===== src/rtl/agc_pkg.sv =====
// Shared types and constants for the peak-tracking AGC loop.
package agc_pkg;

  typedef enum logic [1:0] {
    IDLE    = 2'd0,
    MEASURE = 2'd1,
    DECIDE  = 2'd2,
    SETTLE  = 2'd3
  } agc_state_t;

  // Power-up gain byte: multiplier code 0, shift code 8 (unity).
  localparam logic [7:0] GAIN_CTRL_RESET = 8'h08;

  localparam logic [3:0] SHIFT_CODE_MIN = 4'd0;
  localparam logic [3:0] SHIFT_CODE_MAX = 4'd15;

  // Field positions inside the gain_control byte.
  localparam int MULT_MSB  = 7;
  localparam int MULT_LSB  = 4;
  localparam int SHIFT_MSB = 3;
  localparam int SHIFT_LSB = 0;

endpackage


===== src/rtl/agc_abs_sat.sv =====
// Saturating magnitude: signed sample -> unsigned magnitude one bit narrower.
// The most-negative input has no positive twin, so it clips to all-ones.
module agc_abs_sat #(
  parameter int DATA_WIDTH = 32
) (
  input  logic signed [DATA_WIDTH-1:0] sample,
  output logic        [DATA_WIDTH-2:0] magnitude
);

  function automatic logic [DATA_WIDTH-2:0] abs_sat(input logic signed [DATA_WIDTH-1:0] x);
    logic [DATA_WIDTH-2:0] neg;
    // For any negative x other than the minimum, |x| fits in the low bits of -x.
    neg = -x[DATA_WIDTH-2:0];
    if (!x[DATA_WIDTH-1]) begin
      return x[DATA_WIDTH-2:0];
    end else if (x[DATA_WIDTH-2:0] == '0) begin
      return '1;
    end else begin
      return neg;
    end
  endfunction

  assign magnitude = abs_sat(sample);

endmodule


===== src/rtl/agc_peak_controller.sv =====
// Closed-loop AGC: measures windowed peak magnitude of the scaler output and
// nudges the shift nibble of gain_control to keep the peak between thresholds.
module agc_peak_controller
  import agc_pkg::*;
#(
  parameter int DATA_WIDTH     = 32,
  parameter int WINDOW_LEN     = 1024,
  parameter int HIGH_THRESH    = 2**(DATA_WIDTH-2),
  parameter int LOW_THRESH     = 2**(DATA_WIDTH-4),
  parameter int SETTLE_SAMPLES = 16,
  parameter int LOCK_WINDOWS   = 4
) (
  input  logic                         clk,
  input  logic                         rst,
  input  logic signed [DATA_WIDTH-1:0] sample_in,
  input  logic                         sample_valid_in,
  input  logic                         agc_enable,
  input  logic        [7:0]            manual_gain_control,
  output logic        [7:0]            gain_control,
  output logic                         gain_update,
  output logic        [DATA_WIDTH-2:0] peak_out,
  output logic                         agc_locked
);

  localparam int WIN_W  = $clog2(WINDOW_LEN + 1);
  localparam int SET_W  = $clog2(SETTLE_SAMPLES + 1);
  localparam int LOCK_W = $clog2(LOCK_WINDOWS + 1);

  localparam logic [WIN_W-1:0]      WIN_LAST = WIN_W'(WINDOW_LEN - 1);
  localparam logic [SET_W-1:0]      SET_LAST = SET_W'(SETTLE_SAMPLES - 1);
  localparam logic [LOCK_W-1:0]     LOCK_SAT = LOCK_W'(LOCK_WINDOWS);
  localparam logic [DATA_WIDTH-2:0] HIGH_T   = (DATA_WIDTH-1)'(HIGH_THRESH);
  localparam logic [DATA_WIDTH-2:0] LOW_T    = (DATA_WIDTH-1)'(LOW_THRESH);

  agc_state_t            state, state_nxt;
  logic [WIN_W-1:0]      win_cnt, win_cnt_nxt;
  logic [SET_W-1:0]      set_cnt, set_cnt_nxt;
  logic [LOCK_W-1:0]     lock_cnt, lock_nxt;
  logic [DATA_WIDTH-2:0] peak, peak_nxt;
  logic [DATA_WIDTH-2:0] peak_out_nxt;
  logic [DATA_WIDTH-2:0] mag_p0;
  logic [3:0]            code, code_nxt;
  logic [7:0]            gain_nxt;
  logic                  locked_nxt;
  logic                  too_high, too_low;

  agc_abs_sat #(.DATA_WIDTH(DATA_WIDTH)) u_abs (
    .sample    (sample_in),
    .magnitude (mag_p0)
  );

  assign code     = gain_control[SHIFT_MSB:SHIFT_LSB];
  assign too_high = (peak > HIGH_T);
  assign too_low  = (peak < LOW_T);
  // Multiplier nibble always follows the manual setting one cycle later.
  assign gain_nxt = {manual_gain_control[MULT_MSB:MULT_LSB], code_nxt};

  // Next-state, window bookkeeping and shift-code decision.
  always_comb begin
    state_nxt    = state;
    win_cnt_nxt  = win_cnt;
    set_cnt_nxt  = set_cnt;
    lock_nxt     = lock_cnt;
    peak_nxt     = peak;
    peak_out_nxt = peak_out;
    code_nxt     = code;
    locked_nxt   = agc_locked;

    if (state != IDLE && !agc_enable) begin
      // Leaving closed loop drops any pending decision.
      state_nxt  = IDLE;
      lock_nxt   = '0;
      locked_nxt = 1'b0;
    end else begin
      unique case (state)
        IDLE: begin
          code_nxt   = manual_gain_control[SHIFT_MSB:SHIFT_LSB];
          lock_nxt   = '0;
          locked_nxt = 1'b0;
          if (agc_enable) begin
            state_nxt   = MEASURE;
            win_cnt_nxt = '0;
            peak_nxt    = '0;
          end
        end
        MEASURE: begin
          if (sample_valid_in) begin
            peak_nxt    = (mag_p0 > peak) ? mag_p0 : peak;
            win_cnt_nxt = win_cnt + 1'b1;
            if (win_cnt == WIN_LAST) begin
              state_nxt = DECIDE;
            end
          end
        end
        DECIDE: begin
          peak_out_nxt = peak;
          peak_nxt     = '0;
          win_cnt_nxt  = '0;
          set_cnt_nxt  = '0;
          if (too_high && code != SHIFT_CODE_MIN) begin
            code_nxt   = code - 1'b1;
            lock_nxt   = '0;
            locked_nxt = 1'b0;
            state_nxt  = SETTLE;
          end else if (too_low && code != SHIFT_CODE_MAX) begin
            code_nxt   = code + 1'b1;
            lock_nxt   = '0;
            locked_nxt = 1'b0;
            state_nxt  = SETTLE;
          end else if (too_high || too_low) begin
            // Out of band but pinned at a code limit: not settled.
            lock_nxt   = '0;
            locked_nxt = 1'b0;
            state_nxt  = MEASURE;
          end else begin
            lock_nxt   = (lock_cnt == LOCK_SAT) ? lock_cnt : lock_cnt + 1'b1;
            locked_nxt = (lock_nxt >= LOCK_SAT);
            state_nxt  = MEASURE;
          end
        end
        SETTLE: begin
          if (sample_valid_in) begin
            if (set_cnt == SET_LAST) begin
              state_nxt   = MEASURE;
              peak_nxt    = '0;
              win_cnt_nxt = '0;
            end else begin
              set_cnt_nxt = set_cnt + 1'b1;
            end
          end
        end
        default: state_nxt = IDLE;
      endcase
    end
  end

  // Register update; gain_update flags the first cycle a new gain byte is visible.
  always_ff @(posedge clk) begin
    if (rst) begin
      state        <= IDLE;
      win_cnt      <= '0;
      set_cnt      <= '0;
      lock_cnt     <= '0;
      peak         <= '0;
      peak_out     <= '0;
      gain_control <= GAIN_CTRL_RESET;
      gain_update  <= 1'b0;
      agc_locked   <= 1'b0;
    end else begin
      state        <= state_nxt;
      win_cnt      <= win_cnt_nxt;
      set_cnt      <= set_cnt_nxt;
      lock_cnt     <= lock_nxt;
      peak         <= peak_nxt;
      peak_out     <= peak_out_nxt;
      gain_control <= gain_nxt;
      gain_update  <= (gain_nxt != gain_control);
      agc_locked   <= locked_nxt;
    end
  end

endmodule


===== config.mk =====
export PLATFORM = asap7
export DESIGN_NAME = agc_peak_controller
export DESIGN_NICKNAME = d
export VERILOG_FILES = /design/src/rtl/agc_pkg.sv /design/src/rtl/agc_abs_sat.sv /design/src/rtl/agc_peak_controller.sv
export SDC_FILE = /design/constraint.sdc
export NUM_CORES = 1
export LEC_CHECK = 0
export BUFFER_PORTS_ARGS = -buffer_cell BUFx2_ASAP7_75t_R
export CORE_UTILIZATION = 45
export CORNER = WC
export CTS_CLUSTER_SIZE = 25
export DETAILED_ROUTE_END_ITERATION = 10
export PLACE_DENSITY_LB_ADDON = 0.3
export SLEW_MARGIN = 20
export SYNTH_ARGS = -nofsm -noshare
export SYNTH_HDL_FRONTEND = slang
export SYNTH_SLANG_ARGS = --single-unit
export TNS_END_PERCENT = 10

===== constraint.sdc =====
# times in ps, capacitances in fF
create_clock -name clk -period 1170 [get_ports clk]
set_input_delay 175.5 -clock clk [delete_from_list [all_inputs] [get_ports clk]]
set_output_delay 175.5 -clock clk [all_outputs]
set_load 2 [all_outputs]

==> impl_metrics.env, run 1 <==
export IMPL_outcome="completed"
export IMPL_rsz0062_at_grt="no"
export IMPL_layout_common_cells="92 x DFFHQNx1, 92 x BUFx2, 78 x INVx1"
export IMPL_grtUsageTotal_pct=8.44
export IMPL_cts_tree="built"
export IMPL_die_w_um=17.0
export IMPL_cts_sink_count=92
export IMPL_path_delay_family="simple AND/OR/NAND/NOR gates"
export IMPL_m2_length_um=822
export IMPL_n_antenna_cell=0
export IMPL_synth_seq_cells=92
export IMPL_criticalPathCategory="input port to register"
export IMPL_core_area_um2=221
export IMPL_setup_violations=0
export IMPL_drt_iter0_markers=196
export IMPL_synthXorXnorAreaFrac_pct=7.16
export IMPL_worst_slew_pin_slew_ps=215
export IMPL_ys_warn_count=1
export IMPL_grt_busiest_layer="M2"
export IMPL_io_buffer_count=84
export IMPL_min_path_type="register to register"
export IMPL_cellLeakagePower_nw=1220
export IMPL_critPathMaxFanout=31
export IMPL_finalCriticalPeriod_ps=979
export IMPL_hpwlAfterDp_mm=1.55
export IMPL_synth_simple_area_share_pct=27.5
export IMPL_cts_inserted_buffers=9
export IMPL_cts_resized=0
export IMPL_avgSynthCellArea_um2=0.119
export IMPL_cp_start_kind="input port"
export IMPL_nets=878
export IMPL_powerDensity_nw_per_um2=1550
export IMPL_m3_usage_pct=15.9
export IMPL_seq_area_frac_synth_pct=26.6
export IMPL_critPathBufInv=4
export IMPL_path_cells="BUFx2 -> OR4x1 -> BUFx2 -> NOR2x1 -> AND4x1 -> BUFx2 -> OR4x1 -> XOR2x2 -> AND3x1 -> AOI221x1 -> NAND2x1 -> AND5x1 -> BUFx2 -> AO32x1"
export IMPL_clkTransAtPathRegs_ps=47
export IMPL_tns_ps=0
export IMPL_slew_headroom_pct=32.9
export IMPL_grt_start_max_net_pins=48
export IMPL_vias=7298
export IMPL_grtUsagem2_pct=20.9
export IMPL_synthFlopType="DFFHQNx1"
export IMPL_ios=85
export IMPL_synthCells=848
export IMPL_wl_m3_um=935
export IMPL_drc=0
export IMPL_min_period_over_period_pct=83.7
export IMPL_crit_path_end_kind="register"
export IMPL_finalHoldViolCount=0
export IMPL_crit_top_cell="BUFx2"
export IMPL_m4_length_um=204
export IMPL_num_rows=55
export IMPL_irDropWorstVdd_v=0.000683
export IMPL_final_util_pct=46.9
export IMPL_hold_slack_ps=77.7
export IMPL_clockBufferDepth=2
export IMPL_synth_compound_area_share_pct=25.3
export IMPL_cp_arrival_ps=1055
export IMPL_gp_congestion=0.564
export IMPL_finalPower_uw=161
export IMPL_clock_skew_ps=9.98
export IMPL_h_tree_depth=3
export IMPL_grt_overflow=0
export IMPL_grt_pass1_wl_mm=3.17
export IMPL_clk_latency_ps=101
export IMPL_fill_cells=1163
export IMPL_syn_nets=892
export IMPL_cts_root_buf="BUFx4"
export IMPL_slowest_stage="AND4x1"
export IMPL_routed_wirelength_mm=2.02
export IMPL_grt_pass1_vias=6358
export IMPL_drive_gt1_share_pct=36.9
export IMPL_hold_buffers=0
export IMPL_slew_viol_final=0
export IMPL_synth_area_um2=101
export IMPL_synth_distinct_cells=38
export IMPL_synth_comb_area_leader="simple AND/OR/NAND/NOR gates"
export IMPL_dieArea_um2=288
export IMPL_vias_per_cell=7.69
export IMPL_firstDrtPassIters=4
export IMPL_postCtsSetupBuffers=0
export IMPL_die_y_um=17.0
export IMPL_area_growth_pct=3.05
export IMPL_wl_per_cell_um=2.13
export IMPL_required_ps=1246
export IMPL_initial_utilization_pct=45.6
export IMPL_synth_adder_area_share_pct=0.390
export IMPL_m4_usage_pct=2.05
export IMPL_ant_nets=0
export IMPL_rrSetupSlack_ps=389
export IMPL_async_flop_share_pct=0
export IMPL_cp_slowest_stage_delay_ps=106
export IMPL_fmax_mhz=1020
export IMPL_drv_cap=0
-- cells in the mapped netlist (all sizes together) (3+ instances only) --
master / n / area, um^2
OA211: 46 / 5.37
AO221: 5 / 0.729
AOI21: 19 / 2.22
OR2: 20 / 1.75
NOR3: 5 / 0.802
NOR2: 44 / 3.85
AND4: 16 / 1.63
AO22: 3 / 0.394
MAJ: 3 / 0.394
OAI21: 19 / 2.22
AO21: 29 / 2.54
BUF: 120 / 9.70
AND3: 26 / 2.27
XNOR2: 29 / 4.65
NAND2: 66 / 5.77
OR3: 33 / 2.89
AO32: 36 / 4.20
INV: 79 / 3.46
OR5: 11 / 1.28
DFFHQN: 92 / 26.8
AND2: 35 / 3.06
AO31: 3 / 0.700
OA31: 10 / 2.19
XOR2: 16 / 2.57
AND5: 5 / 0.583
OR4: 34 / 3.47
OA21: 32 / 3.27
-- worst paths after layout --
path / endpoint / cells past startpoint / startpoint
min reg2reg: set_cnt[3]$_SDFFE_PP0P_ / 1 / set_cnt[3]$_SDFFE_PP0P_
min: set_cnt[3]$_SDFFE_PP0P_ / 1 / set_cnt[3]$_SDFFE_PP0P_
max reg2reg: peak[19]$_SDFFE_PP0P_ / 12 / peak[6]$_SDFFE_PP0P_
max: peak[19]$_SDFFE_PP0P_ / 14 / sample_in[0]
-- cell families after synthesis --
logic type / count (synthesis)
and+or+nand+nor: 297
AOI/OAI and AO/OA: 212
buffers and inverters: 199
DFF: 92
xor gates and xnor gates: 45
adders and majority gates: 3
-- cell type report --
cell class | count | area, um^2 | share of cell area [%]
Inverter | 79 | 3.48 | 3.35
Tap cell | 110 | 3.21 | 3.09
Sequential cell | 92 | 26.8 | 25.8
Clock buffer | 10 | 1.12 | 1.08
Clock inverter | 6 | 1.33 | 1.28
Timing Repair Buffer | 95 | 7.09 | 6.82
Multi-Input combinational cell | 557 | 60.9 | 58.6
-- routing by layer --
| layer | vias to the layer above | share of wire (%) |
|---|---|---|
| M5 | 0 | 3.0 |
| M7 | - | 0 |
| M1 | 2906 | - |
| M2 | 3933 | 41 |
| M3 | 407 | 46 |
| M4 | 52 | 10 |
| M6 | 0 | 0 |
-- power breakdown --
part / leakage (nW) / total [mW] / switching, mW / internal [mW]
Clock: 33.1 / 0.0469 / 0.0295 / 0.0174
Combinational: 954 / 0.0377 / 0.0180 / 0.0188
Sequential: 236 / 0.0764 / 0.00196 / 0.0742
Total: 1220 / 0.161 / 0.0495 / 0.110
-- registers in the layout, summed over array words and instances (netlist names) --
register / flops
set_cnt: 5
gain_control: 8
state: 2
peak_out: 31
peak: 31
agc_locked: 1
win_cnt: 11
lock_cnt: 2
gain_update: 1
-- through the flow --
stage,std cells,setup slack [ps],instance area (um^2)
finish,949,191,104
global route,949,159,104
CTS,949,204,104
detailed placement,933,96.1,101
global placement,933,100,101
floorplan,848,188,101
-- worst reg2reg max path, stage by stage (launching register included) --
cell	delay (ps)
DFFHQNx1	128
NAND2x1	54
NOR3x1	33
OR5x1	73
AO211x2	37
AO221x1	53
AO22x1	44
AO21x1	31
AO221x1	52
NAND3x1	26
AND5x1	64
BUFx2	92
AO32x1	73
Power figures use the tool's default switching activity.
==> inputs of run 2 (changes only) <==
ABC_AREA = 1   (was not set)
clock period = 810 ps   (was 1170 ps; I/O delays follow)
==> run 2 against run 1 <==
Against the previous run: core utilization rose by 3.2 points; area after synthesis rose by 9.4%; cell area up 16%; combinational power up 130%; die area up 8.3%; register-to-register slack got worse by 240 ps; critical path depth up 6; clock-buffer cell count up 2; first-iteration DRC count is 27% lower; power is 66% higher; setup slack worse by 91 ps; wire length rose by 12%; critical endpoint is now peak[18]$_SDFFE_PP0P_; largest cell class unchanged.
==> impl_metrics.env, run 2 <==
export IMPL_design_area_um2=120
export IMPL_m4_length_um=143
export IMPL_finalCriticalPeriod_ps=710
export IMPL_synth_top_cell_by_area="DFFHQNx1"
export IMPL_r2r_start="set_cnt[0]$_SDFFE_PP0P_"
export IMPL_drive_gt1_share_pct=30.0
export IMPL_rrSetupSlack_ps=146
export IMPL_clk_latency_ps=99
export IMPL_powerDensity_nw_per_um2=2220
export IMPL_reg_top3="peak x31, peak_out x31, win_cnt x11"
export IMPL_synth_distinct_cells=35
export IMPL_grt_pass1_vias=7377
export IMPL_clockBufferDepth=2
export IMPL_avgSynthCellArea_um2=0.115
export IMPL_synth_top_area_share_pct=24.3
export IMPL_h_tree_depth=3
export IMPL_io_buffer_count=84
export IMPL_nets=1082
export IMPL_synth_seq_cells=92
export IMPL_crit_top_cell="NAND2x1"
export IMPL_synthMostInstantiatedCell="INVx1"
export IMPL_pwr_share_clk_pct=25.4
export IMPL_synthCells=963
export IMPL_min_path_type="input port to register"
export IMPL_final_util_pct=50.1
export IMPL_synth_commonest_cells="161 x INVx1, 113 x NAND2x1, 93 x NOR2x1, 92 x DFFHQNx1, 82 x OAI21x1"
export IMPL_synthFlopType="DFFHQNx1"
export IMPL_postCtsSetupBuffers=0
export IMPL_irDropWorstVdd_v=0.000980
export IMPL_cp_start_kind="input port"
export IMPL_ios=85
export IMPL_synth_area_leaders="DFFHQNx1 24%, NAND2x1 9.0%, OAI21x1 8.7%, AOI21x1 7.8%, NOR2x1 7.4%"
export IMPL_finalHoldViolCount=0
export IMPL_slew_headroom_pct=34.0
export IMPL_critPathMaxFanout=16
export IMPL_grt_pass1_wl_mm=3.65
export IMPL_min_delay_worst_endpoint="gain_control[4]$_SDFF_PP0_"
export IMPL_firstDrtPassIters=3
export IMPL_setup_violations=0
export IMPL_die_w_um=17.7
export IMPL_vias=7791
export IMPL_syn_nets=1007
export IMPL_die_y_um=17.7
export IMPL_cts_inserted_buffers=9
export IMPL_p_int_uw=171
export IMPL_grtUsageTotal_pct=9.14
export IMPL_grt_start_max_net_pins=47
export IMPL_hold_buffers=0
export IMPL_min_period_over_period_pct=87.7
export IMPL_postPlaceCellArea_um2=118
export IMPL_cts_tree="built"
export IMPL_crit_start="sample_in[5]"
export IMPL_slew_viol_final=0
export IMPL_worst_slew_pin_slew_ps=211
export IMPL_layout_common_cells="158 x INVx1, 113 x NAND2x1, 104 x BUFx2"
export IMPL_area_growth_pct=9.12
export IMPL_async_flop_share_pct=0
export IMPL_m2_length_um=967
export IMPL_criticalPathCategory="input port to register"
export IMPL_tns_ps=0
export IMPL_ys_warn_count=1
export IMPL_outcome="completed"
export IMPL_cp_arrival_ps=779
export IMPL_rsz0062_at_grt="no"
export IMPL_dieArea_um2=312
export IMPL_cts_sink_count=92
export IMPL_vias_per_cell=6.73
export IMPL_r2r_end="peak[12]$_SDFFE_PP0P_"
export IMPL_holdPathStages=2
export IMPL_drc=0
export IMPL_cellLeakagePower_nw=1420
export IMPL_fmax_mhz=1410
export IMPL_dp_slack_ps=2.12
export IMPL_cts_resized=0
export IMPL_core_area_um2=240
export IMPL_clock_skew_ps=9.08
export IMPL_fin_ws_ps=100
export IMPL_power_switching_uw=94.6
export IMPL_wl_m3_mm=1.11
export IMPL_seq_power_share_pct=42.1
export IMPL_clkTransAtPathRegs_ps=46
export IMPL_hpwlAfterDp_mm=1.83
export IMPL_path_cells="BUFx2 -> NOR2x1 -> NAND2x1 -> NOR2x2 -> AND2x2 -> NAND3x2 -> BUFx2 -> NAND2x1 -> NAND2x1 -> OAI21x1 -> NOR2x1 -> NAND2x1 -> NOR2x1 -> NAND2x1 -> NAND2x1 -> NAND2x1 -> AOI21x1 -> BUFx5 -> NAND3x1 -> AOI21x1"
export IMPL_grt_overflow=0
export IMPL_synth_area_um2=110
export IMPL_slowest_stage="BUFx5"
export IMPL_n_antenna_cell=0
export IMPL_drt_iter0_markers=144
export IMPL_seq_area_frac_synth_pct=24.3
export IMPL_crit_path_end_kind="register"
export IMPL_cp_slowest_stage_delay_ps=69
export IMPL_required_ps=879
export IMPL_worstHoldStart="manual_gain_control[4]"
export IMPL_swShare_pct=35.4
export IMPL_cts_root_buf="BUFx4"
export IMPL_gp_congestion=0.575
export IMPL_drv_cap=0
export IMPL_wl_per_cell_um=1.96
export IMPL_num_rows=57
export IMPL_ant_nets=0
export IMPL_mostFrequentLayoutCell="INVx1"
export IMPL_reg2reg_depth=13
export IMPL_initial_utilization_pct=45.9
export IMPL_pwr_share_comb_pct=32.4
export IMPL_routed_wirelength_mm=2.27
run 2: logic make-up (layout without fill, tap and decap cells):
| family | count (synthesis) | in the layout | synth area share (%) |
|---|---|---|---|
| compound gates | 274 | 274 | 27.6 |
| xor+xnor | 35 | 35 | 5.09 |
| fa+ha+maj | 3 | 3 | 0.357 |
| buf+inv | 212 | 292 | 10.2 |
| flops | 92 | 92 | 24.3 |
| simple gates | 347 | 347 | 32.4 |
run 2: final cells by class:
cell class,instances,area [um^2]
clock buffer,12,1.44
clock inverter,4,0.627
fill,1315,120
inverter,163,7.23
multi-input combinational,659,72.2
sequential,92,26.8
tap,114,3.32
timing repair buffer,113,8.72
run 2: layer usage:
metal / share of wire, % / track usage (%) / vias to the layer above
M7: 0 / 0 / -
M6: 0 / 0 / 0
M5: 2.2 / 1.70 / 0
M4: 6.3 / 2.00 / 57
M3: 49 / 18.6 / 277
M2: 43 / 22.1 / 4229
M1: - / - / 3228
run 2: worst max path at each step:
stage,endpoint,depth (start not counted)
after CTS,peak[18]$_SDFFE_PP0P_,20
final,peak[18]$_SDFFE_PP0P_,20
after global routing,peak[20]$_SDFFE_PP0P_,20
after floorplan,peak[21]$_SDFFE_PP0P_,19
after detailed placement,peak[18]$_SDFFE_PP0P_,20
after global placement,peak[6]$_SDFFE_PP0P_,20
run 2: worst max-delay path: cells and delay by family:
family	cells	cell delay, ps
AND/OR/NAND/NOR	14	419
buffers and inverters	3	149
AO/OA/AOI/OAI	3	80
run 2: power by group through the flow:
stage,clock [mW],sequential [mW],combinational [mW]
after global placement,0,0.117,0.0862
after detailed placement,0,0.117,0.0866
final,0.0680,0.113,0.0867
after floorplan,0,0.116,0.0736
after global routing,0.0723,0.113,0.0908
after CTS,0.0692,0.113,0.0868
run 2: through the flow:
stage | hold WS, ps | power [mW] | cells
after floorplan | 96.0 | 0.190 | 963
after global placement | 95.3 | 0.203 | 1141
after detailed placement | 97.4 | 0.204 | 1141
after CTS | 46.1 | 0.269 | 1157
after global routing | 41.6 | 0.276 | 1157
final | 50.2 | 0.267 | 1157
==> inputs of run 3 (changes only) <==
CORE_ASPECT_RATIO = 1.4   (was not set)
clock period = 675 ps   (was 810 ps; I/O delays follow)
==> run 3 against run 2 <==
Against the previous run: global-route usage decreased by 0.18 points; sequential power increased by 19%; cell area increased by 13%; combinational power increased by 41%; critical path depth increased by 1; largest cell class unchanged.
==> impl_metrics.env, run 3 (same netlist as run 2, synthesis figures left out) <==
export IMPL_path_cells="BUFx2 -> BUFx3 -> NOR2x2 -> BUFx3 -> NAND2x1 -> NOR2x1 -> NAND3x1 -> OAI21x1 -> OR2x2 -> NAND2x1 -> XOR2x2 -> NOR2x1 -> NAND2x2 -> BUFx2 -> NOR3x1 -> INVx1 -> AOI21x1 -> BUFx6f -> BUFx12f -> OAI21x1 -> AOI21x1"
export IMPL_slew_viol_final=0
export IMPL_nets=1238
export IMPL_cts_inserted_buffers=9
export IMPL_grt_start_max_net_pins=32
export IMPL_initial_utilization_pct=45.6
export IMPL_clock_skew_ps=8.77
export IMPL_design_area_um2=137
export IMPL_clkTransAtPathRegs_ps=45
export IMPL_vias_per_cell=6.27
export IMPL_drc=0
export IMPL_min_period_over_period_pct=98.0
export IMPL_grtUsageTotal_pct=8.96
export IMPL_io_buffer_count=84
export IMPL_outcome="completed"
export IMPL_grt_pass1_wl_mm=3.67
export IMPL_mostFrequentLayoutCell="BUFx2"
export IMPL_worst_slew_pin_slew_ps=219
export IMPL_cellLeakagePower_nw=1710
export IMPL_fill_cells=1340
export IMPL_fmax_mhz=1510
export IMPL_cp_depth=21
export IMPL_hold_buffers=0
export IMPL_powerDensity_nw_per_um2=2510
export IMPL_gp_congestion=0.583
export IMPL_holdPathStages=2
export IMPL_irDropWorstVdd_v=0.00110
export IMPL_cp_arrival_ps=729
export IMPL_cp_slowest_stage_delay_ps=47
export IMPL_layout_common_cells="222 x BUFx2, 158 x INVx1, 101 x NAND2x1"
export IMPL_criticalPathCategory="input port to register"
export IMPL_wl_per_cell_um=1.72
export IMPL_critPathBufInv=7
export IMPL_reg2reg_depth=13
export IMPL_clockBufferDepth=2
export IMPL_die_y_um=20.5
export IMPL_cp_start_kind="input port"
export IMPL_drt_iter0_markers=187
export IMPL_firstDrtPassIters=3
export IMPL_finalHoldViolCount=0
export IMPL_clk_latency_ps=98
export IMPL_ios=85
export IMPL_fin_ws_ps=13.8
export IMPL_n_antenna_cell=0
export IMPL_slowest_stage="XOR2x2"
export IMPL_hpwlAfterDp_mm=1.92
export IMPL_finalCriticalPeriod_ps=661
export IMPL_grt_overflow=0
export IMPL_drive_gt1_share_pct=41.5
export IMPL_critPathMaxFanout=7
export IMPL_cts_root_buf="BUFx4"
export IMPL_h_tree_depth=3
export IMPL_grt_pass1_vias=7906
export IMPL_reg_top3="peak x31, peak_out x31, win_cnt x11"
export IMPL_path_delay_family="simple AND/OR/NAND/NOR gates"
export IMPL_drv_cap=0
export IMPL_min_path_type="input port to register"
export IMPL_area_growth_pct=23.8
export IMPL_cts_sink_count=92
export IMPL_cts_tree="built"
export IMPL_ant_nets=0
export IMPL_setup_violations=0
export IMPL_dieArea_um2=313
export IMPL_vias=8376
export IMPL_postPlaceCellArea_um2=130
export IMPL_required_ps=743
export IMPL_num_rows=68
export IMPL_dp_slack_ps=-100
export IMPL_slew_headroom_pct=31.5
export IMPL_die_w_um=15.2
export IMPL_routed_wirelength_mm=2.30
export IMPL_core_area_um2=242
export IMPL_crit_path_end_kind="register"
[run 3: cell count changes in the layout (fill, tap and decap cells not counted), sizes merged]
cell / before / now
CKINVDC: 1 / 2
BUF: 125 / 281
INV: 166 / 165
[run 3: worst register-to-register path: cells and delay by family (launching register included)]
family	cells	stage delay (ps)
flip-flops	1	89
buffers and inverters	4	147
AND/OR/NAND/NOR	8	302
AO/OA/AOI/OAI	1	20
[run 3: worst paths after layout]
check                                to                startpoint  slack [ps]
max                peak[8]$_SDFFE_PP0P_              sample_in[9]          14
min          gain_control[6]$_SDFF_PP0_    manual_gain_control[6]          32
max reg2reg        peak[8]$_SDFFE_PP0P_   set_cnt[0]$_SDFFE_PP0P_          91
min reg2reg    win_cnt[10]$_SDFFE_PP0P_  win_cnt[10]$_SDFFE_PP0P_          96
[run 3: layout make-up]
type	instances	area, um^2	share of cell area [%]
Sequential cell	92	26.8	19.6
Clock inverter	4	0.831	0.609
Timing Repair Buffer	269	22.1	16.2
Clock buffer	12	1.59	1.16
Tap cell	136	3.97	2.90
Inverter	163	7.23	5.30
Multi-Input combinational cell	659	74.0	54.2
[run 3: what timing repair did]
action,CTS,global route
setup buffers,0,19
resized for setup,0,47
endpoints found under the hold margin,0,0
endpoints found under the setup margin,0,31
[run 3: through the flow]
step / hold WS [ps] / setup TNS [ps] / cells / util [%] / power [mW]
2_1_floorplan: 96.0 / -980 / 963 / - / 0.228
3_3_place_gp: 95.4 / -2771 / 1297 / 53.7 / 0.257
6_report: 32.2 / 0 / 1335 / 56.4 / 0.342
5_1_grt: 25.6 / -4.69 / 1335 / 56.4 / 0.352
3_5_place_dp: 96.6 / -3025 / 1297 / 53.7 / 0.258
4_1_cts: 29.4 / 0 / 1313 / 54.7 / 0.337
[run 3: power breakdown]
group          internal, mW  switching [mW]
combinational        0.0545          0.0665
clock                0.0379          0.0467
sequential            0.131         0.00432
[run 3: routing by layer]
| metal | up-vias | wire length, um | GRT usage, % |
|---|---|---|---|
| M4 | 51 | 119 | 1.54 |
| M7 | - | 0 | 0 |
| M5 | 0 | 50 | 2.11 |
| M6 | 0 | 0 | 0 |
| M2 | 4503 | 862 | 19.5 |
| M1 | 3539 | - | - |
| M3 | 283 | 1270 | 19.9 |
